This design was run with modified .lib files in place of the original ASAP7 PDK's. Gate delays, capacitances and power were changed (see the excerpt below), so these are not the results of the original ASAP7. The PDK's .lef, .gds and wire RC files are unchanged.

File: src/rtl/sevenseg_bcd_display.sv
// Purpose: binary-to-BCD (double-dabble) converter driving a 4-digit multiplexed 7-seg display.
// Latency: value sampled in IDLE at cycle T -> conv_done at T+9 -> display register valid at T+10.
// Backpressure: none; the converter free-runs and value changes outside IDLE wait for the next IDLE.
//
// Ports:
//   clk, rst_n          single clock, synchronous active-low reset
//   value[7:0]          binary value to show; hex_mode / blank_lz are sampled with it
//   seg[6:0]            {g,f,e,d,c,b,a}, active-low, registered
//   dp                  decimal point, active-low, always off
//   an[3:0]             digit anodes, active-low, registered; an[0] is the rightmost digit
//   conv_done           one-cycle pulse while the new result is being latched for display
module sevenseg_bcd_display #(
  parameter int REFRESH_DIV = 100000
) (
  input  logic       clk,
  input  logic       rst_n,
  input  logic [7:0] value,
  input  logic       hex_mode,
  input  logic       blank_lz,
  output logic [6:0] seg,
  output logic       dp,
  output logic [3:0] an,
  output logic       conv_done
);

  localparam int            CW       = $clog2(REFRESH_DIV);
  localparam logic [CW-1:0] REF_LAST = CW'(REFRESH_DIV - 1);

  typedef enum logic [1:0] {
    S_IDLE,
    S_SHIFT,
    S_DONE
  } state_t;

  // Converter state
  state_t      state_q,   state_d;
  logic [2:0]  cnt_q,     cnt_d;
  logic [7:0]  bin_q,     bin_d;
  logic [11:0] bcd_q,     bcd_d;
  logic [7:0]  cap_val_q, cap_val_d;
  logic        cap_hex_q, cap_hex_d;
  logic        cap_blz_q, cap_blz_d;

  // Display register: only ever written with a finished conversion
  logic [11:0] disp_q,     disp_d;
  logic        disp_hex_q, disp_hex_d;
  logic        disp_blz_q, disp_blz_d;

  // Scan state
  logic [CW-1:0] ref_cnt_q, ref_cnt_d;
  logic [1:0]    idx_q,     idx_d;
  logic [6:0]    seg_q,     seg_d;
  logic [3:0]    an_q,      an_d;

  logic [11:0] adj;
  logic [3:0]  d0, d1, d2;
  logic [3:0]  nib;
  logic        blank;

  function automatic logic [6:0] font7(input logic [3:0] n);
    case (n)
      4'h0:    font7 = 7'b1000000;
      4'h1:    font7 = 7'b1111001;
      4'h2:    font7 = 7'b0100100;
      4'h3:    font7 = 7'b0110000;
      4'h4:    font7 = 7'b0011001;
      4'h5:    font7 = 7'b0010010;
      4'h6:    font7 = 7'b0000010;
      4'h7:    font7 = 7'b1111000;
      4'h8:    font7 = 7'b0000000;
      4'h9:    font7 = 7'b0010000;
      4'hA:    font7 = 7'b0001000;
      4'hB:    font7 = 7'b0000011;
      4'hC:    font7 = 7'b1000110;
      4'hD:    font7 = 7'b0100001;
      4'hE:    font7 = 7'b0000110;
      default: font7 = 7'b0001110;
    endcase
  endfunction

  // Converter FSM: next state and datapath
  always_comb begin
    state_d    = state_q;
    cnt_d      = cnt_q;
    bin_d      = bin_q;
    bcd_d      = bcd_q;
    cap_val_d  = cap_val_q;
    cap_hex_d  = cap_hex_q;
    cap_blz_d  = cap_blz_q;
    disp_d     = disp_q;
    disp_hex_d = disp_hex_q;
    disp_blz_d = disp_blz_q;
    conv_done  = 1'b0;

    // Add-3 correction on each BCD nibble before the shift.
    adj[3:0]   = (bcd_q[3:0]  >= 4'd5) ? bcd_q[3:0]  + 4'd3 : bcd_q[3:0];
    adj[7:4]   = (bcd_q[7:4]  >= 4'd5) ? bcd_q[7:4]  + 4'd3 : bcd_q[7:4];
    adj[11:8]  = (bcd_q[11:8] >= 4'd5) ? bcd_q[11:8] + 4'd3 : bcd_q[11:8];

    case (state_q)
      S_IDLE: begin
        cap_val_d = value;
        cap_hex_d = hex_mode;
        cap_blz_d = blank_lz;
        bin_d     = value;
        bcd_d     = 12'h000;
        cnt_d     = 3'd0;
        state_d   = S_SHIFT;
      end
      S_SHIFT: begin
        {bcd_d, bin_d} = {adj, bin_q} << 1;
        cnt_d          = cnt_q + 3'd1;
        if (cnt_q == 3'd7) begin
          state_d = S_DONE;
        end
      end
      S_DONE: begin
        disp_d     = cap_hex_q ? {4'h0, cap_val_q} : bcd_q;
        disp_hex_d = cap_hex_q;
        disp_blz_d = cap_blz_q;
        conv_done  = 1'b1;
        state_d    = S_IDLE;
      end
      default: begin
        state_d = S_IDLE;
      end
    endcase
  end

  // Scan: refresh divider, digit index, and per-slot segment/anode decode
  always_comb begin
    ref_cnt_d = ref_cnt_q + 1'b1;
    idx_d     = idx_q;
    if (ref_cnt_q == REF_LAST) begin
      ref_cnt_d = '0;
      idx_d     = idx_q + 2'd1;
    end

    d0    = disp_q[3:0];
    d1    = disp_q[7:4];
    d2    = disp_q[11:8];
    nib   = 4'h0;
    blank = 1'b0;

    case (idx_q)
      2'd0: begin
        nib = d0;
      end
      2'd1: begin
        nib = d1;
        // Decimal tens only blank when the hundreds digit is blank too.
        blank = disp_blz_q && (disp_hex_q ? (d1 == 4'h0) : ((d2 == 4'h0) && (d1 == 4'h0)));
      end
      2'd2: begin
        nib   = d2;
        blank = disp_hex_q || (disp_blz_q && (d2 == 4'h0));
      end
      default: begin
        blank = 1'b1;
      end
    endcase

    seg_d = blank ? 7'h7F : font7(nib);
    an_d  = blank ? 4'hF  : ~(4'b0001 << idx_q);
  end

  always_ff @(posedge clk) begin
    if (!rst_n) begin
      state_q    <= S_IDLE;
      cnt_q      <= 3'd0;
      bin_q      <= 8'h00;
      bcd_q      <= 12'h000;
      cap_val_q  <= 8'h00;
      cap_hex_q  <= 1'b0;
      cap_blz_q  <= 1'b0;
      disp_q     <= 12'h000;
      disp_hex_q <= 1'b0;
      disp_blz_q <= 1'b0;
      ref_cnt_q  <= '0;
      idx_q      <= 2'd0;
      seg_q      <= 7'h7F;
      an_q       <= 4'hF;
    end else begin
      state_q    <= state_d;
      cnt_q      <= cnt_d;
      bin_q      <= bin_d;
      bcd_q      <= bcd_d;
      cap_val_q  <= cap_val_d;
      cap_hex_q  <= cap_hex_d;
      cap_blz_q  <= cap_blz_d;
      disp_q     <= disp_d;
      disp_hex_q <= disp_hex_d;
      disp_blz_q <= disp_blz_d;
      ref_cnt_q  <= ref_cnt_d;
      idx_q      <= idx_d;
      seg_q      <= seg_d;
      an_q       <= an_d;
    end
  end

  assign seg = seg_q;
  assign an  = an_q;
  assign dp  = 1'b1;

endmodule

File: config.mk
export PLATFORM = asap7
export DESIGN_NAME = sevenseg_bcd_display
export DESIGN_NICKNAME = d
export VERILOG_FILES = /design/src/rtl/sevenseg_bcd_display.sv
export SDC_FILE = /design/constraint.sdc
export NUM_CORES = 1
export LEC_CHECK = 0
export BUFFER_PORTS_ARGS = -buffer_cell BUFx2_ASAP7_75t_R
export CORE_ASPECT_RATIO = 0.5
export CORE_MARGIN = 3
export CORE_UTILIZATION = 36
export CORNER = WC
export CTS_CLUSTER_DIAMETER = 5
export DETAILED_ROUTE_END_ITERATION = 10
export GPL_TIMING_DRIVEN = 0
export PLACE_DENSITY = 0.52
export SLEW_MARGIN = 20
export SYNTH_ARGS = -nofsm -noshare
export SYNTH_HDL_FRONTEND = slang
export SYNTH_SLANG_ARGS = --single-unit
export WC_NLDM_LIB_FILES = /design/modified/asap7sc7p5t_AO_RVT_SS_nldm_211120.lib /design/modified/asap7sc7p5t_INVBUF_RVT_SS_nldm_220122.lib /design/modified/asap7sc7p5t_OA_RVT_SS_nldm_211120.lib /design/modified/asap7sc7p5t_SIMPLE_RVT_SS_nldm_211120.lib /design/modified/asap7sc7p5t_SEQ_RVT_SS_nldm_220123.lib
File: constraint.sdc
# times in ps, capacitances in fF
create_clock -name clk -period 370 [get_ports clk]
set_input_delay 74 -clock clk [delete_from_list [all_inputs] [get_ports clk]]
set_output_delay 74 -clock clk [all_outputs]
set_load 1 [all_outputs]
File: asap7_excerpts/config.mk
# Excerpt of asap7/config.mk
# A value set with ?= is a default, which the design's own settings replace.
export DONT_USE_CELLS          = *x1p*_ASAP7* *xp*_ASAP7*
export DONT_USE_CELLS          += SDF* ICG*
export IO_PLACER_H             ?= M4
export IO_PLACER_V             ?= M5
export MIN_ROUTING_LAYER       ?= M2
export MIN_CLK_ROUTING_LAYER   ?= M4
export MAX_ROUTING_LAYER       ?= M7
File: asap7_excerpts/tech.lef
# Excerpt of asap7/lef/asap7_tech_1x_201209.lef
LAYER M2
  TYPE ROUTING ;
  DIRECTION HORIZONTAL ;
  WIDTH 0.018 ;
  PITCH 0.045 0.036 ;
END M2
LAYER M3
  TYPE ROUTING ;
  DIRECTION VERTICAL ;
  PITCH 0.036 ;
  WIDTH 0.018 ;
END M3
LAYER M4
  TYPE ROUTING ;
  DIRECTION HORIZONTAL ;
  PITCH 0.048 ;
  WIDTH 0.024 ;
END M4
LAYER M5
  TYPE ROUTING ;
  DIRECTION VERTICAL ;
  PITCH 0.048 ;
  WIDTH 0.024 ;
END M5
LAYER M6
  TYPE ROUTING ;
  DIRECTION HORIZONTAL ;
  PITCH 0.064 ;
  WIDTH 0.032 ;
END M6
LAYER M7
  TYPE ROUTING ;
  DIRECTION VERTICAL ;
  PITCH 0.064 ;
  WIDTH 0.032 ;
  TYPE ROUTING ;
  DIRECTION VERTICAL ;
END M7
# Excerpt of asap7/lef/asap7sc7p5t_28_R_1x_220121a.lef
SITE asap7sc7p5t
  CLASS CORE ;
  SIZE 0.054 BY 0.270 ;
END asap7sc7p5t
File: asap7_excerpts/setRC.tcl
# Excerpt of asap7/setRC.tcl
# kohm/um and fF/um, for estimates until the routed wires are extracted.
set_layer_rc -layer M2 -resistance 4.62311E-02 -capacitance 1.84542E-01
set_layer_rc -layer M3 -resistance 3.63251E-02 -capacitance 1.53955E-01
set_layer_rc -layer M4 -resistance 2.03083E-02 -capacitance 1.89434E-01
set_layer_rc -layer M5 -resistance 1.93005E-02 -capacitance 1.71593E-01
set_layer_rc -layer M6 -resistance 1.18619E-02 -capacitance 1.76146E-01
set_layer_rc -layer M7 -resistance 1.25311E-02 -capacitance 1.47030E-01
set_wire_rc -signal -resistance 3.23151E-02 -capacitance 1.73323E-01
set_wire_rc -clock -resistance 5.13971E-02 -capacitance 1.44549E-01
File: asap7_excerpts/modified/cells.lib
/* modified .lib: these are not the original PDK's values */
/* An excerpt, not the whole library; the values are the modified ones that the flow read. Cells:
   for some kinds of gate, the type with the most instances after synthesis of the first run. It
   also covers part of the worst setup path after layout of the first run. Some of that path's arcs
   have their delay table, with only the index points near the path's slews and loads. Further
   tables are examples, with their first few index points only. Units and nominal conditions, the
   same in each file, are given once. Other cells, attributes and tables are omitted. */
/* /design/modified/asap7sc7p5t_AO_RVT_SS_nldm_211120.lib (modified) */
library (asap7sc7p5t_AO_RVT_SS_nldm_211120) {
  delay_model : table_lookup;
  capacitive_load_unit (1,ff);
  leakage_power_unit : "1pW";
  time_unit : "1ps";
  voltage_unit : "1V";
  nom_voltage : 0.63;
  lu_table_template (delay_template_7x7_x1) {
    variable_1 : input_net_transition;
    variable_2 : total_output_net_capacitance;
  }
  cell (AO21x1_ASAP7_75t_R) {
    area : 0.08748;
    leakage_power () {
      value : 2281.67;
    }
    pin (Y) {
      direction : output;
      function : "(A1 * A2) + (B)";
      max_capacitance : 46.08;
      timing () {
        related_pin : "A1";
        timing_sense : positive_unate;
        timing_type : combinational;
        cell_rise (delay_template_7x7_x1) {
          index_1 ("5, 10, 20");
          index_2 ("0.72, 1.44");
          values ( \
            "19.1337, 23.2052", \
            "20.1128, 24.1868", \
            "22.0066, 26.054" \
          );
        }
      }
    }
    pin (A1) {
      direction : input;
      capacitance : 0.607117;
    }
    pin (A2) {
      direction : input;
      capacitance : 0.623337;
    }
    pin (B) {
      direction : input;
      capacitance : 0.624386;
    }
  }
}
/* /design/modified/asap7sc7p5t_INVBUF_RVT_SS_nldm_220122.lib (modified) */
library (asap7sc7p5t_INVBUF_RVT_SS_nldm_211120) {
  lu_table_template (delay_template_7x7_x1) {
    variable_1 : input_net_transition;
    variable_2 : total_output_net_capacitance;
  }
  cell (BUFx2_ASAP7_75t_R) {
    area : 0.0729;
    leakage_power () {
      value : 2131.07;
    }
    pin (Y) {
      direction : output;
      function : "A";
      max_capacitance : 92.16;
      timing () {
        related_pin : "A";
        timing_sense : positive_unate;
        timing_type : combinational;
        cell_fall (delay_template_7x7_x1) {
          index_1 ("20, 40");
          index_2 ("1.44, 2.88, 5.76, 11.52");
          values ( \
            "18.7863, 21.436, 25.9391, 34.2052", \
            "22.7938, 25.4479, 29.9332, 38.1136" \
          );
        }
      }
    }
    pin (A) {
      direction : input;
      capacitance : 0.521695;
    }
  }
  cell (INVx1_ASAP7_75t_R) {
    area : 0.04374;
    leakage_power () {
      value : 664.729;
    }
    pin (Y) {
      direction : output;
      function : "!A";
      max_capacitance : 46.08;
      timing () {
        related_pin : "A";
        timing_sense : negative_unate;
        timing_type : combinational;
        cell_fall (delay_template_7x7_x1) {
          index_1 ("20, 40, 80, 160");
          index_2 ("0.72, 1.44, 2.88, 5.76, 11.52");
          values ( \
            "6.66065, 8.6316, 12.1294, 19.1096, 33.0185", \
            "8.98145, 11.7668, 15.9621, 22.9363, 36.8141", \
            "12.1123, 16.1274, 22.0139, 30.672, 44.6793", \
            "16.3906, 21.9349, 30.0462, 42.3361, 59.8975" \
          );
        }
      }
    }
    pin (A) {
      direction : input;
      capacitance : 0.682944;
    }
  }
}
/* /design/modified/asap7sc7p5t_OA_RVT_SS_nldm_211120.lib (modified) */
library (asap7sc7p5t_OA_RVT_SS_nldm_211120) {
  lu_table_template (delay_template_7x7_x1) {
    variable_1 : input_net_transition;
    variable_2 : total_output_net_capacitance;
  }
  power_lut_template (power_template_7x7_x1) {
    variable_1 : input_transition_time;
    variable_2 : total_output_net_capacitance;
  }
  cell (OA211x2_ASAP7_75t_R) {
    area : 0.11664;
    leakage_power () {
      value : 2828.35;
    }
    pin (Y) {
      direction : output;
      function : "(A1 * B * C) + (A2 * B * C)";
      max_capacitance : 92.16;
      timing () {
        related_pin : "A1";
        timing_sense : positive_unate;
        timing_type : combinational;
        cell_rise (delay_template_7x7_x1) {
          index_1 ("5, 10");
          index_2 ("1.44, 2.88, 5.76");
          values ( \
            "32.1588, 37.7046, 46.9879", \
            "33.3382, 38.8704, 48.1649" \
          );
        }
      }
      internal_power () {
        related_pin : "C";
        when : "(!A1 * A2 * B)";
        rise_power (power_template_7x7_x1) {
          index_1 ("5, 10, 20");
          index_2 ("1.44, 2.88");
          values ( \
            "0.0865224, 0.0887898", \
            "0.0861156, 0.0883896", \
            "0.0853992, 0.0878538" \
          );
        }
      }
    }
    pin (A1) {
      direction : input;
      capacitance : 0.511345;
    }
    pin (A2) {
      direction : input;
      capacitance : 0.543985;
    }
    pin (B) {
      direction : input;
      capacitance : 0.412384;
    }
    pin (C) {
      direction : input;
      capacitance : 0.423926;
    }
  }
}
/* /design/modified/asap7sc7p5t_SIMPLE_RVT_SS_nldm_211120.lib (modified) */
library (asap7sc7p5t_SIMPLE_RVT_SS_nldm_211120) {
  lu_table_template (delay_template_7x7_x1) {
    variable_1 : input_net_transition;
    variable_2 : total_output_net_capacitance;
  }
  power_lut_template (power_template_7x7_x1) {
    variable_1 : input_transition_time;
    variable_2 : total_output_net_capacitance;
  }
  cell (AND3x1_ASAP7_75t_R) {
    area : 0.08748;
    leakage_power () {
      value : 2020.45;
    }
    pin (Y) {
      direction : output;
      function : "(A * B * C)";
      max_capacitance : 46.08;
      timing () {
        related_pin : "A";
        timing_sense : positive_unate;
        timing_type : combinational;
        cell_rise (delay_template_7x7_x1) {
          index_1 ("5, 10");
          index_2 ("0.72, 1.44");
          values ( \
            "28.8031, 34.0428", \
            "29.8903, 35.0991" \
          );
        }
      }
    }
    pin (A) {
      direction : input;
      capacitance : 0.674862;
    }
    pin (B) {
      direction : input;
      capacitance : 0.628694;
    }
    pin (C) {
      direction : input;
      capacitance : 0.627722;
    }
  }
  cell (MAJx2_ASAP7_75t_R) {
    area : 0.13122;
    leakage_power () {
      value : 2556.12;
    }
    pin (Y) {
      direction : output;
      function : "(A * B) + (A * C) + (B * C)";
      max_capacitance : 92.16;
      timing () {
        related_pin : "A";
        timing_sense : positive_unate;
        timing_type : combinational;
        cell_rise (delay_template_7x7_x1) {
          index_1 ("5, 10");
          index_2 ("1.44, 2.88, 5.76");
          values ( \
            "21.8799, 25.9437, 32.9809", \
            "22.9324, 26.9849, 34.0307" \
          );
        }
      }
    }
    pin (A) {
      direction : input;
      capacitance : 0.644821;
    }
    pin (B) {
      direction : input;
      capacitance : 1.21363;
    }
    pin (C) {
      direction : input;
      capacitance : 1.02384;
    }
  }
  cell (NAND2x1_ASAP7_75t_R) {
    area : 0.08748;
    leakage_power () {
      value : 1030.1;
    }
    pin (Y) {
      direction : output;
      function : "(!A) + (!B)";
      max_capacitance : 46.08;
      timing () {
        related_pin : "A";
        timing_sense : negative_unate;
        timing_type : combinational;
        cell_rise (delay_template_7x7_x1) {
          index_1 ("20, 40, 80, 160");
          index_2 ("2.88, 5.76, 11.52");
          values ( \
            "22.7911, 35.0689, 59.4062", \
            "27.7975, 39.8328, 64.242", \
            "37.1734, 49.9538, 74.4368", \
            "50.5766, 67.9186, 94.4434" \
          );
        }
      }
      internal_power () {
        related_pin : "B";
        rise_power (power_template_7x7_x1) {
          index_1 ("5, 10, 20");
          index_2 ("0.72, 1.44");
          values ( \
            "0.10219, 0.105387", \
            "0.0979935, 0.101996", \
            "0.0947344, 0.0968933" \
          );
        }
      }
    }
    pin (A) {
      direction : input;
      capacitance : 0.776915;
    }
    pin (B) {
      direction : input;
      capacitance : 0.776533;
    }
  }
  cell (NOR2x1_ASAP7_75t_R) {
    area : 0.08748;
    leakage_power () {
      value : 2001.74;
    }
    pin (Y) {
      direction : output;
      function : "(!A * !B)";
      max_capacitance : 46.08;
      timing () {
        related_pin : "A";
        timing_sense : negative_unate;
        timing_type : combinational;
        cell_rise (delay_template_7x7_x1) {
          index_1 ("5, 10, 20");
          index_2 ("0.72, 1.44");
          values ( \
            "8.64571, 11.5288", \
            "9.65762, 12.5621", \
            "11.4094, 14.3355" \
          );
        }
      }
    }
    pin (A) {
      direction : input;
      capacitance : 1.14705;
    }
    pin (B) {
      direction : input;
      capacitance : 1.1659;
    }
  }
  cell (OR2x2_ASAP7_75t_R) {
    area : 0.08748;
    leakage_power () {
      value : 2193.59;
    }
    pin (Y) {
      direction : output;
      function : "(A) + (B)";
      max_capacitance : 92.16;
      timing () {
        related_pin : "A";
        timing_sense : positive_unate;
        timing_type : combinational;
        cell_rise (delay_template_7x7_x1) {
          index_1 ("5, 10");
          index_2 ("1.44, 2.88, 5.76");
          values ( \
            "14.0475, 16.9049, 22.0765", \
            "15.0615, 17.9162, 23.1041" \
          );
        }
      }
    }
    pin (A) {
      direction : input;
      capacitance : 0.454113;
    }
    pin (B) {
      direction : input;
      capacitance : 0.467348;
    }
  }
  cell (TIEHIx1_ASAP7_75t_R) {
    area : 0.04374;
    leakage_power () {
      value : 1.89591;
    }
    pin (H) {
      direction : output;
      function : "1";
    }
  }
  cell (XNOR2x2_ASAP7_75t_R) {
    area : 0.16038;
    leakage_power () {
      value : 2722.37;
    }
    pin (Y) {
      direction : output;
      function : "(A * B) + (!A * !B)";
      max_capacitance : 92.16;
      timing () {
        related_pin : "A";
        timing_sense : positive_unate;
        timing_type : combinational;
        when : "B";
        cell_rise (delay_template_7x7_x1) {
          index_1 ("5, 10");
          index_2 ("1.44, 2.88");
          values ( \
            "19.0133, 22.5222", \
            "19.8023, 23.3125" \
          );
        }
      }
    }
    pin (A) {
      direction : input;
      capacitance : 1.11872;
    }
    pin (B) {
      direction : input;
      capacitance : 1.0649;
    }
  }
}
/* /design/modified/asap7sc7p5t_SEQ_RVT_SS_nldm_220123.lib (modified) */
library (asap7sc7p5t_SEQ_RVT_SS_nldm_220123) {
  lu_table_template (delay_template_7x7) {
    variable_1 : input_net_transition;
    variable_2 : total_output_net_capacitance;
  }
  power_lut_template (passive_power_template_7x1) {
    variable_1 : input_transition_time;
  }
  cell (DFFHQNx1_ASAP7_75t_R) {
    area : 0.2916;
    leakage_power () {
      value : 5005.7;
    }
    pin (QN) {
      direction : output;
      function : "IQN";
      max_capacitance : 46.08;
      timing () {
        related_pin : "CLK";
        timing_sense : non_unate;
        timing_type : rising_edge;
        cell_rise (delay_template_7x7) {
          index_1 ("10, 20, 40");
          index_2 ("1.44, 2.88");
          values ( \
            "60.3191, 69.958", \
            "63.1491, 72.7843", \
            "68.3837, 78.0187" \
          );
        }
      }
    }
    pin (CLK) {
      direction : input;
      capacitance : 0.401974;
      internal_power () {
        when : "(!D * !QN)";
        fall_power (passive_power_template_7x1) {
          index_1 ("5, 10");
          values ( \
            "0.225651, 0.2246" \
          );
        }
      }
    }
    pin (D) {
      direction : input;
      capacitance : 0.472253;
    }
    ff (IQN,IQNN) {
      clocked_on : "CLK";
      next_state : "!D";
    }
  }
}
(results with the modified .lib)
* Yosys cells after proc, flatten, opt, wreduce, memory -nomap -nowiden *
Memories as Yosys holds them, arrays and structs flattened. A register that Yosys moved wholly into a read port is not among the register bits.
Index checks and enable logic that the tools add are counted.

cells by class
  bitwise logic cells = 2
  $lt $le $gt $ge = 3
  add/sub/neg operators = 6
  reductions and logical operators = 11
  muxes and demuxes = 13
  eq/ne operators = 7
  shifts and indexed selects = 1

operators with widths
  kind                                                                                 count
  12-bit one-hot mux with 2 select lines                                               1
  17-bit by 1-bit adder with 17-bit output, second input constant                      1
  17-bit == test, second input constant                                                1
  8-bit one-hot mux with 2 select lines                                                1
  4-bit by 3-bit greater-or-equal comparator with 1-bit output, second input constant  3
  12-bit 2-to-1 mux                                                                    1
  4-bit one-hot mux with 3 select lines                                                1
  4-bit by 2-bit adder with 4-bit output, second input constant                        2
  4-bit logical NOT                                                                    2
  4-bit 2-to-1 mux                                                                     2
  3-bit one-hot mux with 2 select lines                                                1
  2-bit by 1-bit == test with 1-bit output, second input constant                      2
  2-bit == test, second input constant                                                 2
  2-bit logical NOT                                                                    2
  4-bit inverter                                                                       1
  2-bit one-hot mux with 2 select lines                                                1
  2-bit OR reduction                                                                   2
  1-bit by 2-bit left shift with 4-bit output, first input constant                    1
  3-bit by 1-bit adder with 3-bit output, second input constant                        1
  3-bit by 2-bit adder with 3-bit output, second input constant                        1
  3-bit == test, second input constant                                                 1
  1-bit logical AND                                                                    3
  3-bit 2-to-1 mux                                                                     1
  1-bit one-hot mux with 3 select lines                                                1
  other kinds (7)                                                                      8

word-level totals
  word-level logic and storage cells = 57
  ROM bits = 112
  memories kept = 1
  input port bits = 12
  register bits = 72
  output and inout bits = 13

memories
  memory           words  width  rd ports  clocked after Yosys merged registers in  write ports  line  source
  (no name shown)  16     7      1         1                                        0            61    case (n)

* Depth between registers and ports, before layout *
Gate-level depths: netlist of the first run.

  depth after elaboration = 6
  depth in mapped cells = 7
  depth with buffers taken out = 5

* Worst setup path after synthesis of the first run *
Ideal clock, no wire load.

  path type = flip-flop to flip-flop
  start = register ref_cnt_q[0]
  end = register ref_cnt_q[16]
  arrival time = 251.2 ps
  buffers on the path = 0
  data required time = 348.7 ps
  setup slack = 97.5 ps
  library setup time = 21.3 ps
  stages on the path, launching flop included = 6
  clock period less this slack = 272.5 ps
  cell sequence = DFFHQNx1 OR4x1 OR4x1 OR5x1 XOR2x2 AND2x2

on the way
  word-level cells in the longest chain between the ends = 2
  elaborated cells between the ends (all ways) = 3
  those cells by class = add/sub: 1; eq/ne: 1; reduce/logical: 1

ends and longest elaborated chain
  what                                                                                              line  source
  from (decl)                                                                                       50    logic [CW-1:0] ref_cnt_q, ref_cnt_d;
  from (signal assigned)                                                                            194   ref_cnt_q <= ref_cnt_d;
  parallel branches: the longest is 2 deep, another holds 17-bit by 1-bit adder with 17-bit output  n/a

Several ways; the timed one is not identified.
A chain may end at the register's enable or synchronous reset.

* Worst setup path after layout of the first run *
  start = register state_q[1]
  end = output conv_done

on the way
  word-level cells in the longest chain between the ends = 2

ends and longest elaborated chain
  what                    line  source
  from (decl)             36    state_t state_q, state_d;
  from (signal assigned)  184   state_q <= state_d;
  2-bit == test           100   case (state_q)
  1-bit 2-to-1 mux        100
  to (decl)               23    output logic conv_done

Every way passes these cells.

* The excerpt's cells in the synthesized netlist of the first run *
instances and area
  library cell      count  area (sq um)
  DFFHQNx1          79     23.036
  INVx1             50     2.187
  NAND2x1           42     3.674
  OA211x2           38     4.432
  AND3x1            28     2.449
  BUFx2             22     1.604
  AO21x1            19     1.662
  OR2x2             14     1.225
  NOR2x1            9      0.787
  XNOR2x2           5      0.802
  MAJx2             1      0.131
  TIEHIx1           1      0.044
  other types (18)  108    13.239
  all cells         416    55.273

* Slew, load and delay along the final worst setup path of the first run *
Extracted parasitics: loads include the wires, and delays are computed at the effective capacitance, not at the whole load.

start of the path
  path type = flip-flop to output port
  clock arrival at the launching flip-flop = 50.0 ps

arc by arc
  library cell  pins       edges         input wire delay (ps)  input slew (ps)  fanout  load capacitance (fF)  cell delay (ps)
  DFFHQNx1      CLK -> QN  rise -> rise  0.0                    20.1             3       2.06                   67.3
  INVx1         A -> Y     rise -> fall  0.1                    37.0             10      7.60                   25.9
  NAND2x1       A -> Y     fall -> rise  1.2                    43.4             7       6.27                   42.0
  INVx1         A -> Y     rise -> fall  2.1                    69.8             5       2.45                   18.8
  BUFx2         A -> Y     fall -> fall  0.1                    20.8             10      7.30                   27.3
  BUFx2         A -> Y     fall -> fall  0.4                    26.9             1       1.24                   19.7

end of the path
  arrival time = 255.1 ps
  data required time = 296.0 ps
  setup slack = 40.9 ps

(results with the modified .lib)
==> results.ini, run 1 <==
[sta]
finalHoldViolations = 0
whs_ps = 61.0
min_period_ps = 329
setup_slack_ps = 40.9
worst_pin_slew_ps = 81.2
setup_viol = 0
slew_headroom_pct = 74.6
finalClockSkew_ps = 3.96
fmax_mhz = 3040
slew_violations = 0
rsz0062_at_grt = false
finalCritPeriodShare_pct = 88.9
timing.setup.tns_ps = 0

[cells_and_area]
num_antenna_cells = 0
fin_nets = 463
syn2layout_area_growth_pct = 9.39
finish.instance_area_um2 = 60.5
final_cells = 518
final_layout_size_suffix_gt1_share_pct = 33.1

[logic_synthesis]
yosysUniqueCellTypes = 30
synth_warnings = 1
syn_avg_cell_area_um2 = 0.133
synth.area.top_cells = DFFHQNx1, OA211x2, NAND2x1
synth_area_leader_cell = DFFHQNx1
postSynthCellCount = 416
syn_area_um2 = 55.3
ys_seq_area_share_pct = 41.7
synth-seq-cells = 79
yosys.area.top_type_share_pct = 41.7

[run]
cap_violations = 0

[placed_design]
dp_cells = 501
globalplace.congestion = 0.531
portBuffers = 22
pre_cts_ws_ps = 68.9
hpwlAfterDp_um = 773
place_area_um2 = 58.7

[route]
num_vias = 3701
first_iter_violations = 75
drc = 0
wire_per_inst_um = 2.04
routed_wl_um = 1060
drt_first_pass_iters = 4
ant_nets = 0
via_per_inst = 7.14

[global_routing]
grt_use_total_pct = 3.70
grt_overflow_total = 0
grt_pass1_wl_um = 1680
grt_pass1_vias = 3264
grt_max_degree = 14

[clock_tree]
clockBufferDepth = 2
cts_inserted_buffers = 9
cts_tree = built
cts_hold_buf = 0
clk_latency_ps = 51
clk_pin_slew_ps = 22
clock_sinks = 79
ctsHtreeMaxLevel = 3
root_buffer = BUFx4

[floorplan]
die_y_um = 14.8
start_util_pct = 37.7
core-area_um2 = 146
row_count = 31
die-width_um = 23.5
die-area_um2 = 347
io_pins = 25

[setup_path]
cp.required_ps = 296
crit_fanout = 10
worstSetupPathType = reg2out
start_kind = flop
ff2ff_path_depth = 6
endpoint_kind = output port
crit_arrival_ps = 255

[min_path]
whs_path_depth = 2
min_path_type = in2reg

[pwr]
ir_drop_mv = 1.05
leakagePower_nw = 1000
p_per_area_mw_per_mm2 = 3700

[outcome]
status = completed

-- synth_stat cells (all sizes together) --
library cell and number:
AND2 15, AND3 28, AND4 9, AO21 19, AO211 2, AO221 5
AO32 10, AOI21 1, AOI211 18, BUF 25, DFFHQN 79, INV 50
MAJ 1, NAND2 42, NOR2 9, OA21 8, OA211 38, OA222 1
OAI21 7, OAI22 2, OR2 14, OR3 10, OR4 10, OR5 4
TIEHI 1, XNOR2 5, XOR2 3
-- logic make-up after synthesis --
group           count (synthesis)  share of synthesized area (%)
simple gates                  141                           23.1
other cells                     1                         0.0791
buf+inv                        75                           7.54
compound gates                111                           25.0
fa+ha+maj                       1                          0.237
flops                          79                           41.7
xor+xnor                        8                           2.32
-- layout by cell type (no fill, tap or decap), types with 9 or more instances in the layout --
cell,synthesis,layout
BUFx2,22,46
AOI211x1,18,18
AND4x1,9,9
OR2x2,14,14
AND2x2,14,14
AO32x1,10,10
OR4x1,10,10
NOR2x1,9,9
OR3x1,10,10
NAND2x1,42,42
AND3x1,28,28
INVx1,50,50
BUFx4,0,9
DFFHQNx1,79,79
OA211x2,38,38
AO21x1,19,19
-- flip-flops by register name, indices dropped and copies added, names as in the netlist, 3 cells and up --
signal / count
bcd_q: 12
seg: 7
an: 4
disp_q: 12
cnt_q: 3
cap_val_q: 8
ref_cnt_q: 17
bin_q: 8
-- critical path, stage by stage (launching register included) --
cell,delay [ps]
DFFHQNx1,67
INVx1,26
NAND2x1,42
INVx1,19
BUFx2,27
BUFx2,20
-- timing repair --
action | in CTS | in global routing
endpoints found under the setup margin | 0 | 1
gates resized for setup | 0 | 0
setup buffers | 0 | 1
-- layer usage --
metal	track usage (%)	wire length, um
M2	9.30	516
M6	0	0
M4	1.36	61
M3	6.21	442
M5	1.18	34
M7	0	0
-- layout make-up --
class                   instances  area (um2)
fillers                       763        86.0
multi-input cells             261        28.0
flip-flops and latches         79        23.0
inverters                      50        2.19
plain buffers                  25        1.98
well taps                      62        1.81
repair buffers                 23        1.68
clock buffers                  12        1.40
clock inverters                 4       0.262
tie cells                       2      0.0875
-- power by group --
part / switching (mW) / leakage, nW / internal (mW)
sequential: 0.00376 / 335 / 0.102
combinational: 0.0132 / 635 / 0.00723
clock: 0.0656 / 30.8 / 0.0308
total: 0.0825 / 1000 / 0.140
-- through the flow --
step / power (mW) / util (%)
floorplan: 0.125 / -
global placement: 0.131 / 40.1
detailed placement: 0.131 / 40.1
CTS: 0.227 / 41.2
global route: 0.235 / 41.3
finish: 0.224 / 41.3
-- worst paths after layout --
check | from | slack, ps | to
setup / recovery | state_q[1] | 41 | conv_done
hold / removal | value[1] | 61 | cap_val_q[1]
setup reg to reg | ref_cnt_q[0] | 79 | ref_cnt_q[10]
hold reg to reg | bin_q[7] | 64 | bcd_q[0]
(Power assumes the default switching activity.)
==> inputs of run 2 (changes only) <==
--- a/config.mk
+++ b/config.mk
@@ -13,6 +13,7 @@
 export CTS_CLUSTER_DIAMETER = 5
 export DETAILED_ROUTE_END_ITERATION = 10
 export GPL_TIMING_DRIVEN = 0
+export MAX_ROUTING_LAYER = M5
 export PLACE_DENSITY = 0.52
 export SLEW_MARGIN = 20
 export SYNTH_ARGS = -nofsm -noshare
==> constraint.sdc (replaced) <==
# times in ps, capacitances in fF
create_clock -name clk -period 370 [get_ports clk]
set_input_delay 74 -clock clk [delete_from_list [all_inputs] [get_ports clk]]
set_output_delay 74 -clock clk [all_outputs]
set_load 0.5 [all_outputs]
(results with the modified .lib)
==> run 2 against run 1 <==
Compared with the run above: via count decreased by 0.65%; final area is the same; clock-buffer cell count unchanged; register-to-register slack about the same; non-clock buffer count stayed put; fmax rose by 0.79%; sequential power about the same; combinational power about the same; critical endpoint unchanged; largest cell class unchanged; highest routed layer unchanged.
==> results.ini, run 2 (synthesis results as in run 1) <==
[route]
via_per_inst = 7.10
wl_m3_um = 439
dr.max_layer_used = M5
drt_first_pass_iters = 4
ant_nets = 0
wire_per_inst_um = 2.03
drc = 0
num_vias = 3677
wirelength_m2_um = 515
wl_m4_um = 59
routed_wl_um = 1050
first_iter_violations = 86

[min_path]
min_to = cap_val_q[1]
whs_path_depth = 2
worstHoldStart = value[1]
min_path_type = in2reg

[clock_tree]
clock_sinks = 79
clk_latency_ps = 51
cts_inserted_buffers = 9
clockBufferDepth = 2
cts_resized = 0
clk_pin_slew_ps = 22
ctsHtreeMaxLevel = 3
cts_tree = built
root_buffer = BUFx4

[sta]
finalHoldViolations = 0
finalCritPeriodShare_pct = 88.2
setup_viol = 0
worst_pin_slew_ps = 79.3
fmax_mhz = 3060
finalClockSkew_ps = 3.88
slew_violations = 0
slew_headroom_pct = 75.2
whs_ps = 60.8
timing.setup.tns_ps = 0
rsz0062_at_grt = false
min_period_ps = 326

[cells_and_area]
regMostFlops = ref_cnt_q
fin_nets = 463
num_antenna_cells = 0
top_regs = ref_cnt_q x17, bcd_q x12, disp_q x12
final_cell_mix = DFFHQNx1, INVx1, BUFx2
finish.instance_area_um2 = 60.5
largest_reg_flops = 17
final_layout_size_suffix_gt1_share_pct = 33.1
final_common_cell = DFFHQNx1
syn2layout_area_growth_pct = 9.39
fill_cells = 763

[floorplan]
die-width_um = 23.5
die-area_um2 = 347
io_pins = 25
start_util_pct = 37.7
die_y_um = 14.8
core-area_um2 = 146
row_count = 31

[setup_path]
r2r-end = ref_cnt_q[10]
endpoint_kind = output port
start_kind = flop
ff2ff_path_depth = 6
cp.required_ps = 296
crit_fanout = 10
reg2reg_from = ref_cnt_q[0]
crit_arrival_ps = 252
worstSetupPathType = reg2out
regToRegSetupSlack_ps = 78

[pwr]
p_per_area_mw_per_mm2 = 3690
power.total_mw = 0.223
ir_drop_mv = 1.05
leakagePower_nw = 1000

[placed_design]
globalplace.congestion = 0.574
hpwlAfterDp_um = 773
place_area_um2 = 58.7
portBuffers = 22

[outcome]
status = completed

[global_routing]
grt_pass1_vias = 3269
grt_pass1_wl_um = 1680
grt_overflow_total = 0
grt_use_total_pct = 4.82
grt_max_degree = 14

[run]
cap_violations = 0

==> run 2: cell counts in the layout (fill, tap and decap cells not counted) <==
Identical to the previous run, type by type.
==> run 2: area by class of cell <==
type / instances / area, um2 / share of cell area, %
multi-input cells: 261 / 28.0 / 46.3
flip-flops and latches: 79 / 23.0 / 38.1
inverters: 50 / 2.19 / 3.62
plain buffers: 25 / 1.98 / 3.28
well taps: 62 / 1.81 / 2.99
repair buffers: 23 / 1.68 / 2.77
clock buffers: 12 / 1.40 / 2.31
clock inverters: 4 / 0.262 / 0.434
tie cells: 2 / 0.0875 / 0.145
==> run 2: critical path: stages, from the launching register on <==
cell and delay, ps:
DFFHQNx1 67, INVx1 25, NAND2x1 42, INVx1 19
BUFx2 27, BUFx2 19
==> run 2: where the power goes <==
group	switching, mW	leakage, nW	internal [mW]
registers	0.00376	335	0.102
logic	0.0130	635	0.00722
clock network	0.0651	30.8	0.0308
==> run 2: worst max path at each step <==
stage | start | endpoint | slack (ps)
2_1_floorplan | ref_cnt_q[0] | ref_cnt_q[16] | 98
3_3_place_gp | state_q[1] | conv_done | 71
3_5_place_dp | state_q[1] | conv_done | 70
4_1_cts | state_q[1] | conv_done | 13
5_1_grt | state_q[1] | conv_done | 26
6_report | state_q[1] | conv_done | 44
==> run 2: layer usage <==
metal	global-route usage, %	vias up
M4	1.40	21
M2	9.28	2001
M7	-	-
M6	-	0
M3	6.22	119
M1	-	1536
M5	1.19	0
==> run 2: timing repair <==
action	in CTS	in global routing
hold buffers	0	0
setup endpoints to repair	0	1
setup buffers	0	1
==> run 2: per-stage QoR <==
| stage | instances | worst slack [ps] | utilization [%] |
|---|---|---|---|
| 2_1_floorplan | 417 | 97.5 | - |
| 3_3_place_gp | 501 | 71.2 | 40.1 |
| 3_5_place_dp | 501 | 69.8 | 40.1 |
| 4_1_cts | 517 | 12.6 | 41.2 |
| 5_1_grt | 518 | 26.4 | 41.3 |
| 6_report | 518 | 43.5 | 41.3 |
